File: src/rtl/serial_adder_pkg.sv
// Shared constants for the bit-serial adder/subtractor.
// Holds the FSM state encoding and the default operand width.
package serial_adder_pkg;

    localparam int DEFAULT_WIDTH = 8;

    typedef enum logic [1:0] {
        IDLE = 2'd0,
        RUN  = 2'd1,
        DONE = 2'd2
    } state_e;

endpackage

File: src/rtl/halfadder.sv
// One-bit half adder: e is the sum bit, f is the carry bit.
module halfadder (
    input  logic a,
    input  logic b,
    output logic e,
    output logic f
);

    assign e = a ^ b;
    assign f = a & b;

endmodule

File: src/rtl/serial_adder_fulladder.sv
// One-bit full adder built from two half adders.
// The carry-out is the OR of the two half-adder carries.
module fulladder (
    input  logic a,
    input  logic b,
    input  logic ci,
    output logic s,
    output logic co
);

    logic s0_s;
    logic c0_s;
    logic c1_s;

    halfadder u_ha0 (
        .a (a),
        .b (b),
        .e (s0_s),
        .f (c0_s)
    );

    halfadder u_ha1 (
        .a (s0_s),
        .b (ci),
        .e (s),
        .f (c1_s)
    );

    assign co = c0_s | c1_s;

endmodule

File: src/rtl/serial_adder.sv
// Bit-serial adder/subtractor: processes one bit per cycle, LSB first,
// taking WIDTH RUN cycles followed by a one-cycle DONE pulse.
module serial_adder
    import serial_adder_pkg::*;
#(
    parameter int WIDTH = DEFAULT_WIDTH
) (
    input  logic             clk,
    input  logic             rst,
    input  logic             start,
    input  logic             sub,
    input  logic [WIDTH-1:0] a,
    input  logic [WIDTH-1:0] b,
    output logic             busy,
    output logic             done,
    output logic [WIDTH-1:0] sum,
    output logic             cout
);

    localparam int CNT_W = $clog2(WIDTH);
    localparam logic [CNT_W-1:0] LAST_BIT = CNT_W'(WIDTH - 1);

    state_e            state_q, state_d;
    logic [WIDTH-1:0]  a_q, a_d;
    logic [WIDTH-1:0]  b_q, b_d;
    logic [WIDTH-1:0]  sum_q, sum_d;
    logic              carry_q, carry_d;
    logic [CNT_W-1:0]  cnt_q, cnt_d;
    logic              busy_q;
    logic              done_q;
    logic              fa_sum_s;
    logic              fa_carry_s;

    fulladder u_fa (
        .a  (a_q[0]),
        .b  (b_q[0]),
        .ci (carry_q),
        .s  (fa_sum_s),
        .co (fa_carry_s)
    );

    // Next-state and datapath update; subtraction is A + ~B + 1 via carry-in.
    always_comb begin
        state_d = state_q;
        a_d     = a_q;
        b_d     = b_q;
        sum_d   = sum_q;
        carry_d = carry_q;
        cnt_d   = cnt_q;
        case (state_q)
            IDLE: begin
                if (start) begin
                    a_d     = a;
                    b_d     = sub ? ~b : b;
                    carry_d = sub;
                    cnt_d   = {CNT_W{1'b0}};
                    state_d = RUN;
                end else begin
                    state_d = IDLE;
                end
            end
            RUN: begin
                a_d     = {1'b0, a_q[WIDTH-1:1]};
                b_d     = {1'b0, b_q[WIDTH-1:1]};
                sum_d   = {fa_sum_s, sum_q[WIDTH-1:1]};
                carry_d = fa_carry_s;
                cnt_d   = cnt_q + CNT_W'(1);
                if (cnt_q == LAST_BIT) begin
                    state_d = DONE;
                end else begin
                    state_d = RUN;
                end
            end
            DONE: begin
                state_d = IDLE;
            end
            default: begin
                state_d = IDLE;
            end
        endcase
    end

    // State, datapath and registered status outputs.
    always_ff @(posedge clk or posedge rst) begin
        if (rst) begin
            state_q <= IDLE;
            a_q     <= {WIDTH{1'b0}};
            b_q     <= {WIDTH{1'b0}};
            sum_q   <= {WIDTH{1'b0}};
            carry_q <= 1'b0;
            cnt_q   <= {CNT_W{1'b0}};
            busy_q  <= 1'b0;
            done_q  <= 1'b0;
        end else begin
            state_q <= state_d;
            a_q     <= a_d;
            b_q     <= b_d;
            sum_q   <= sum_d;
            carry_q <= carry_d;
            cnt_q   <= cnt_d;
            busy_q  <= (state_d != IDLE);
            done_q  <= (state_d == DONE);
        end
    end

    assign busy = busy_q;
    assign done = done_q;
    assign sum  = sum_q;
    assign cout = carry_q;

endmodule

File: config.mk
export PLATFORM = ihp-sg13g2
export DESIGN_NAME = serial_adder
export DESIGN_NICKNAME = d
export VERILOG_FILES = /design/src/rtl/serial_adder_pkg.sv /design/src/rtl/halfadder.sv /design/src/rtl/serial_adder_fulladder.sv /design/src/rtl/serial_adder.sv
export SDC_FILE = /design/constraint.sdc
export NUM_CORES = 1
export LEC_CHECK = 0
export ABC_AREA = 1
export BUFFER_PORTS_ARGS = -buffer_cell sg13g2_buf_4
export CORE_MARGIN = 25
export CORE_UTILIZATION = 30
export DETAILED_ROUTE_END_ITERATION = 8
export SLEW_MARGIN = 10
export SYNTH_ARGS = -nofsm -noshare
export SYNTH_HDL_FRONTEND = slang
export SYNTH_SLANG_ARGS = --single-unit
File: constraint.sdc
create_clock -name clk -period 1.8 [get_ports clk]
set_input_delay 0.09 -clock clk [delete_from_list [all_inputs] [get_ports clk]]
set_output_delay 0.09 -clock clk [all_outputs]
set_load 0.05 [all_outputs]
==> results of run 1 <==
## state kept, by name (all words and copies together) (netlist names)
| name | count |
|---|---|
| b_q | 8 |
| sum | 8 |
| cout | 1 |
| state_q | 1 |
| done | 1 |
| a_q | 8 |
| cnt_q | 3 |
| busy | 1 |
## final timing paths
check,start,endpoint,slack [ps]
max reg2reg,done$_DFF_PP0_,b_q[1]$_DFFE_PP0P_,740
min reg2reg,cnt_q[1]$_DFFE_PP0P_,cnt_q[1]$_DFFE_PP0P_,290
min,a[7],a_q[7]$_DFFE_PP0P_,50
max in group asynchronous,rst,sum[3]$_DFFE_PP0P_,1130
max,done$_DFF_PP0_,b_q[1]$_DFFE_PP0P_,740
min in group asynchronous,rst,done$_DFF_PP0_,180
## critical path, cell delays in order (launching register included)
cell and delay, ps:
dfrbpq_1 200, inv_1 40, nand3_1 140, inv_1 190, buf_1 220, nand2_1 100
nand3_1 50
## cell families (layout without fill, tap and decap cells)
family                 Yosys count  count (layout)  share of synthesized area
buffers and inverters           17              63                     0.0469
multiplexers                     7               7                     0.0490
XOR/XNOR                         8               8                     0.0448
AND/OR/NAND/NOR                 84              84                      0.253
AO/OA/AOI/OAI                    6               6                     0.0210
flip-flops                      31              31                      0.585
## power by group through the flow
stage                     combinational, mW  sequential (mW)  clock, mW
after floorplan                       0.383             1.60          0
after global placement                0.799             1.44          0
after detailed placement              0.809             1.45          0
after CTS                             0.811             1.44      0.358
after global routing                  0.879             1.46      0.383
final                                 0.797             1.44      0.345
## routing by layer
layer   wire (microns)  share of wire  vias to the layer above
Metal2            2410           0.52                      465
Metal1               -              -                      596
Metal3            2140           0.46                       14
Metal4              68          0.015                        2
Metal5               2        0.00043                        -
## cell usage after synthesis
cell type / count
nand2b_1: 3
nor3_1: 1
inv_2: 2
xnor2_1: 1
xor2_1: 7
dfrbpq_1: 31
buf_4: 1
a21oi_1: 2
inv_1: 9
nor2_2: 1
inv_4: 1
o21ai_1: 4
nor2_1: 4
buf_1: 2
nand3_1: 17
nand2_1: 56
nor2b_1: 1
buf_2: 2
mux2_1: 7
nand2_2: 1
## final cells by class
| cell class | count | area share |
|---|---|---|
| clock buffer | 9 | 0.0408 |
| inverter | 12 | 0.0233 |
| clock inverter | 1 | 0.00170 |
| multi-input combinational | 105 | 0.298 |
| sequential | 31 | 0.475 |
| timing repair buffer | 41 | 0.161 |
## per-stage QoR
step	utilization	setup WS [ps]	instance area, sq um	hold WS (ps)
2_1_floorplan	-	817	2590	189
3_3_place_gp	0.366	742	3060	279
3_5_place_dp	0.366	741	3060	267
4_1_cts	0.383	715	3200	35.0
5_1_grt	0.383	584	3200	31.0
6_report	0.383	738	3200	46.8
==> impl_metrics.ini, run 1 <==
[run_status]
status = finished, final reports clean

[synth]
syn_nets = 173
synth.area.top_cells = dfrbpq_1 59%, nand2_1 16%, nand3_1 5.9%
syn_area_sq_mm = 0.00259
ys_types = 20
yosysWarnings = 1
syn_avg_cell_area_sq_um = 17.0
ys_ff_latch = 31
yosysSeqAreaShare = 0.585
postSynthCellCount = 153
yosys.area.top_type = dfrbpq_1
synth_top_area_share = 0.585

[clock_network]
cts.sinks = 31
cts_hold_buf = 0
tritoncts = done
ctsRootBufferMaster = buf_4
cts_made_buffers = 9
post-cts-setup-buffers = 0
htree_num_levels = 3
cts_resized = 0
cts_buffer_depth = 2
clock_latency_ps = 220
clkSlewWorstSetupHoldPaths_ps = 40

[grt]
grt-ovfl-total = 0
top_usage_layer = Metal2
grt_use_metal3 = 0.0568
grt_use_metal4 = 0
antenna_found_initial = 0
grt_max_degree = 9
first_global_vias = 1143
metal2_usage = 0.0801
grt_pass1_wl_microns = 7060
track_usage = 0.0336

[sta]
setup_viol = 0
period_needed_ps = 1060
hold_viol_final = 0
fin_setup_tns_ps = 0
drv_fanout = 0
skew_ps = 6.27
slew_viol_final = 0
rsz0062_at_grt = false
worst_slew_pin_slew_ps = 240
slew_headroom = 0.904
min_period_over_period = 0.590
max_freq_ghz = 0.941

[power]
p_per_area_mw_per_mm2 = 806
p_seq_frac = 0.557
p_sw_frac = 0.283
intPower_mw = 1.85
clock_power_share = 0.134
p_switching_uw = 730
power_mw = 2.58
power.leakage_nw = 336
ir_drop_v = 0.00709
combPwrFrac = 0.309

[cells_and_area]
layout_common_cells = 56 x nand2_1, 39 x buf_4, 31 x dfrbpq_1, 17 x nand3_1, 11 x buf_1
drive_gt1_frac = 0.221
ff_latch_area_sq_mm = 0.00152
diodes = 0
final_common_cell = nand2_1
area_growth_pct = 23.3
n_fill_cell = 550
nets = 220
fin_cells = 199
multi_input_area_sq_um = 954

[floorplan]
core-area_sq_mm = 0.00836
fp.dieW_microns = 143
rows = 24
taps = 0
die_area_sq_mm = 0.0204
pin_count = 31
initial_core_util = 0.310
die_y_microns = 143

[worst_setup_path]
critical_path.max_fanout = 8
critPathLaunchType = flop
crit_path_end_kind = flop
crit_type = flop to flop
rr_worst_depth = 6
arrival_ps = 1160
required_ps = 1900

[detailed_routing]
drtIter0Drc = 85
first_pass_iters = 4
drc = 0
route.vias.total = 1077
viasPerCell = 5.41
wl_microns = 4620
wl_per_cell_microns = 23.2
ant_nets = 0

[placement]
io_buffers = 30
place_congestion = 0.495
hpwl_microns = 3550
dp.cells = 189

[flow_run]
cap_violations = 0

[min_path]
hold_path.class = input pin to flop
worstHoldPathCells = 3
Power figures use the tool's default switching activity.
==> run 2: changes to the inputs <==
- ABC_AREA: 1 -> 0
- clock period: 1.8 -> 1.1 ns (I/O delays scaled with it)
==> impl_metrics.ini, run 2 <==
[floorplan]
initial_core_util = 0.319
die_y_microns = 145
die_area_sq_mm = 0.0212
taps = 0
fp.dieW_microns = 145
core-area_sq_mm = 0.00858
rows = 24
pin_count = 31

[detailed_routing]
ant_nets = 0
metal2_length_microns = 2420
first_pass_iters = 3
wl_metal3_microns = 2400
drc = 0
routed-wl-metal4_microns = 0
viasPerCell = 5.77
wl_microns = 4820
wl_per_cell_microns = 25.6
drtIter0Drc = 56
route.vias.total = 1085

[synth]
ys_types = 25
synth_most_common_cell = dfrbpq_1
yosysSeqAreaShare = 0.556
syn_nets = 157
ys_ff_latch = 31
synth_top_flop_cell = dfrbpq_1
yosysWarnings = 1
synth_comb_area_leader = compound AO/OA/AOI/OAI gates
synth-compound-area-share = 0.167
synth_common_cells = 31 x dfrbpq_1, 28 x o21ai_1, 14 x a22oi_1
synth.area.top_cells = dfrbpq_1 56%, o21ai_1 9.3%, mux2_1 7.3%
synth.area.mux_share = 0.0731
yosys.area.top_type = dfrbpq_1
synthSimpleGateAreaFrac = 0.0737
synth_top_area_share = 0.556
syn_avg_cell_area_sq_um = 19.9
postSynthCellCount = 137
synth-xor-area-share = 0.0531
syn_area_sq_mm = 0.00273

[clock_network]
post-cts-setup-buffers = 0
tritoncts = done
ctsRootBufferMaster = buf_4
cts_buffer_depth = 2
cts.sinks = 31
cts_made_buffers = 9
clock_latency_ps = 220
htree_num_levels = 3
clkSlewWorstSetupHoldPaths_ps = 40
cts_resized = 0
cts_hold_buf = 1

[grt]
grt_use_metal4 = 0
grt-ovfl-total = 0
track_usage = 0.0331
top_usage_layer = Metal2
grt_max_degree = 9
grt_pass1_wl_microns = 7440
antenna_found_initial = 0
first_global_vias = 1153
grt_use_metal3 = 0.0591
metal2_usage = 0.0746

[sta]
min_period_over_period = 0.853
slew_viol_final = 0
fin_setup_tns_ps = 0
skew_ps = 3.50
period_needed_ps = 938
layout_setup_ws_ps = 162
rsz0062_at_grt = false
max_freq_ghz = 1.07
slew_headroom = 0.915
drv_fanout = 0
setup_viol = 0
worst_slew_pin_slew_ps = 212
hold_viol_final = 0

[min_path]
hold_path.class = input pin to flop
worstHoldStart = a[4]

[worst_setup_path]
reg2reg_from = done$_DFF_PP0_
critPathSlowestCell = dfrbpq_1
arrival_ps = 1030
crit_type = flop to flop
reg2reg_to = a_q[2]$_DFFE_PP0P_
crit_family = buffers and inverters
rr_worst_depth = 4
max_stage_delay_ps = 310
r2r_setup_slack_ps = 160
critical_path.max_fanout = 7
crit_start = done$_DFF_PP0_
crit_chain = buf_1 > buf_1 > o21ai_1 > o21ai_1
critPathLaunchType = flop
required_ps = 1190
path_buf_inv = 2
crit_cells = 4
crit_end = a_q[2]$_DFFE_PP0P_
crit_path_end_kind = flop

[cells_and_area]
area_growth_pct = 21.2
multi_input_area_sq_mm = 0.00100
n_fill_cell = 556
nets = 209
layout_common_cells = 39 x buf_4, 31 x dfrbpq_1, 28 x o21ai_1, 15 x buf_1, 14 x a22oi_1
ff_latch_area_sq_mm = 0.00152
fin_cells = 188
diodes = 0
drive_gt1_frac = 0.250
final_common_cell = buf_4

[placement]
pre_cts_slack_ps = 180
dp.cells = 177
place_congestion = 0.477
hpwl_microns = 3740
io_buffers = 30

[power]
power.leakage_nw = 347
ir_drop_v = 0.0138
p_per_area_mw_per_mm2 = 1360

[run_status]
status = finished, final reports clean

[flow_run]
cap_violations = 0
[run 2: changes by cell type in the layout (fill, tap and decap cells not counted), sizes merged, moves of 2 or more]
cell,change
a21o,+2
a22oi,+14
and2,+2
buf,+6
mux2,+4
nand2,-57
nand2b,+6
nand3,-16
nor2,-3
o21ai,+24
xnor2,+2
[run 2: worst min-delay path by stage]
stage / endpoint / cells after the start / slack (ps)
floorplan: a_q[7]$_DFFE_PP0P_ / 2 / 160
global placement: a_q[7]$_DFFE_PP0P_ / 3 / 230
detailed placement: a_q[7]$_DFFE_PP0P_ / 3 / 240
CTS: a_q[4]$_DFFE_PP0P_ / 3 / 30
global route: a_q[5]$_DFFE_PP0P_ / 3 / 30
finish: a_q[4]$_DFFE_PP0P_ / 3 / 40
[run 2: report_power, final]
part / internal (mW) / switching [mW]
clock network: 0.301 / 0.254
registers: 2.22 / 0.231
logic: 0.717 / 0.772
[run 2: stage by stage]
stage,instance area [sq um],utilization,hold slack (ps),total power [mW]
6_report,3310,0.386,36.9,4.49
5_1_grt,3310,0.386,29.1,4.73
4_1_cts,3310,0.386,29.2,4.53
3_5_place_dp,3160,0.368,245,3.97
3_3_place_gp,3160,0.368,227,3.95
2_1_floorplan,2730,-,158,3.59
[run 2: cell type report]
class,instances,area share
flip-flops and latches,31,0.459
multi-input cells,86,0.302
repair buffers,48,0.175
clock buffers,9,0.0395
inverters,13,0.0230
clock inverters,1,0.00164
[run 2: metal layers]
layer   vias to the layer above  share of wire
Metal4                        0              0
Metal3                        0           0.50
Metal5                        -              0
Metal2                      482           0.50
Metal1                      603              -
[run 2: cell families (layout without fill, tap and decap cells)]
logic type      Yosys count  after routing
flops                    31             31
xor+xnor                 10             10
mux                      11             11
simple gates             19             19
buf+inv                  20             71
compound gates           46             46
[run 2: worst reg2reg max path: stages (launching register included)]
cell      delay, ps
dfrbpq_1        310
buf_1           160
buf_1           170
o21ai_1         110
o21ai_1          50
==> run 3: changes to the inputs <==
- BUFFER_PORTS_ARGS: -buffer_cell sg13g2_buf_4 -> default
- DONT_BUFFER_PORTS: default -> 1
==> impl_metrics.ini, run 3 (synthesized netlist as in run 2, its figures left out) <==
[run_status]
status = finished, final reports clean

[worst_setup_path]
reg2reg_from = state_q[0]$_DFF_PP0_
required_ps = 1200
crit_type = flop to flop
critPathLaunchType = flop
crit_path_end_kind = flop
reg2reg_to = a_q[2]$_DFFE_PP0P_
rr_worst_depth = 5
r2r_setup_slack_ps = 130
arrival_ps = 1070
critical_path.max_fanout = 8

[detailed_routing]
route.vias.total = 1055
drtIter0Drc = 27
wl_metal3_microns = 2360
wl_microns = 5000
metal2_length_microns = 2630
first_pass_iters = 4
wl_per_cell_microns = 29.9
routed-wl-metal4_microns = 6
routed.top_layer = Metal5
drc = 0
viasPerCell = 6.32
ant_nets = 0

[sta]
drv_fanout = 0
slew_headroom = 0.895
slew_viol_final = 0
period_needed_ps = 965
min_period_over_period = 0.877
rsz0062_at_grt = false
hold_viol_final = 0
worst_slew_pin_slew_ps = 264
fin_setup_tns_ps = 0
setup_viol = 0
skew_ps = 3.72
max_freq_ghz = 1.04

[power]
combPwrFrac = 0.237
ir_drop_v = 0.0163
p_seq_frac = 0.633
power.leakage_nw = 364
intPower_mw = 3.06
p_sw_frac = 0.289
clock_power_share = 0.130
p_switching_mw = 1.24
p_per_area_mw_per_mm2 = 1430

[clock_network]
htree_num_levels = 3
clock_latency_ps = 220
cts.sinks = 31
cts_made_buffers = 9
ctsRootBufferMaster = buf_4
cts_resized = 0
cts_buffer_depth = 2
tritoncts = done
clkSlewWorstSetupHoldPaths_ps = 40

[cells_and_area]
layout_common_cells = 31 x dfrbpq_1, 28 x o21ai_1, 15 x buf_1, 14 x a22oi_1, 13 x inv_1
ff_latch_area_sq_mm = 0.00152
n_fill_cell = 552
diodes = 0
fin_util = 0.352
area_growth_pct = 10.4
final_common_cell = dfrbpq_1
fin_cells = 167
multi_input_area_sq_mm = 0.00100
nets = 188
drive_gt1_frac = 0.108

[grt]
track_usage = 0.0338
grt_pass1_wl_microns = 7520
grt-ovfl-total = 0
grt_max_degree = 10
first_global_vias = 1067
antenna_found_initial = 0

[floorplan]
taps = 0
rows = 24
core-area_sq_mm = 0.00858
initial_core_util = 0.319
fp.dieW_microns = 145
die_y_microns = 145
die_area_sq_mm = 0.0212
pin_count = 31

[placement]
io_buffers = 0
dp.cells = 148
hpwl_microns = 3660
place_congestion = 0.478

[flow_run]
cap_violations = 0

[min_path]
hold_end = cnt_q[1]$_DFFE_PP0P_
hold_path.class = input pin to flop
worstHoldStart = start
worstHoldPathCells = 3
run 3: layout make-up:
class                      instances  share of cell area
multi-input combinational         86               0.332
timing repair buffer              27              0.0939
inverter                          13              0.0253
sequential                        31               0.504
clock inverter                     1             0.00181
clock buffer                       9              0.0433
run 3: repair_timing:
| item | 4_1_cts | 5_1_grt |
|---|---|---|
| endpoints found under the hold margin | 9 | 0 |
| setup buffers | 0 | 0 |
| hold buffers | 9 | 0 |
run 3: power groups by stage:
stage	Combinational [mW]	Clock, mW	Sequential (mW)
2_1_floorplan	0.881	0	2.70
3_5_place_dp	0.993	0	2.75
5_1_grt	1.13	0.618	2.79
4_1_cts	1.02	0.575	2.74
6_report	1.02	0.558	2.73
3_3_place_gp	0.976	0	2.75
run 3: how the worst max path moves through the flow:
| stage | from | end | slack [ps] |
|---|---|---|---|
| 4_1_cts | state_q[0]$_DFF_PP0_ | a_q[2]$_DFFE_PP0P_ | 140 |
| 3_5_place_dp | state_q[0]$_DFF_PP0_ | a_q[2]$_DFFE_PP0P_ | 160 |
| 5_1_grt | state_q[0]$_DFF_PP0_ | a_q[2]$_DFFE_PP0P_ | 70 |
| 6_report | state_q[0]$_DFF_PP0_ | a_q[2]$_DFFE_PP0P_ | 130 |
| 3_3_place_gp | state_q[0]$_DFF_PP0_ | a_q[2]$_DFFE_PP0P_ | 190 |
| 2_1_floorplan | done$_DFF_PP0_ | a_q[0]$_DFFE_PP0P_ | 170 |
run 3: through the flow:
step	hold slack (ps)	instance area [sq um]	setup WS, ps	power, mW
after floorplan	158	2730	170	3.59
after global placement	160	2730	192	3.72
after global routing	22.6	3020	70.6	4.54
after detailed placement	176	2730	161	3.75
final	37.0	3020	135	4.30
after CTS	28.1	3020	137	4.34
run 3: worst max-delay path, cell delays in order, from the launching register on:
cell	delay, ps
dfrbpq_1	260
buf_2	160
nor2_2	70
buf_1	150
o21ai_1	130
o21ai_1	70
run 3: per-layer routing:
metal,global-route usage,vias up
Metal1,-,568
Metal5,0,-
Metal3,0.0557,6
Metal4,0,2
Metal2,0.0825,479
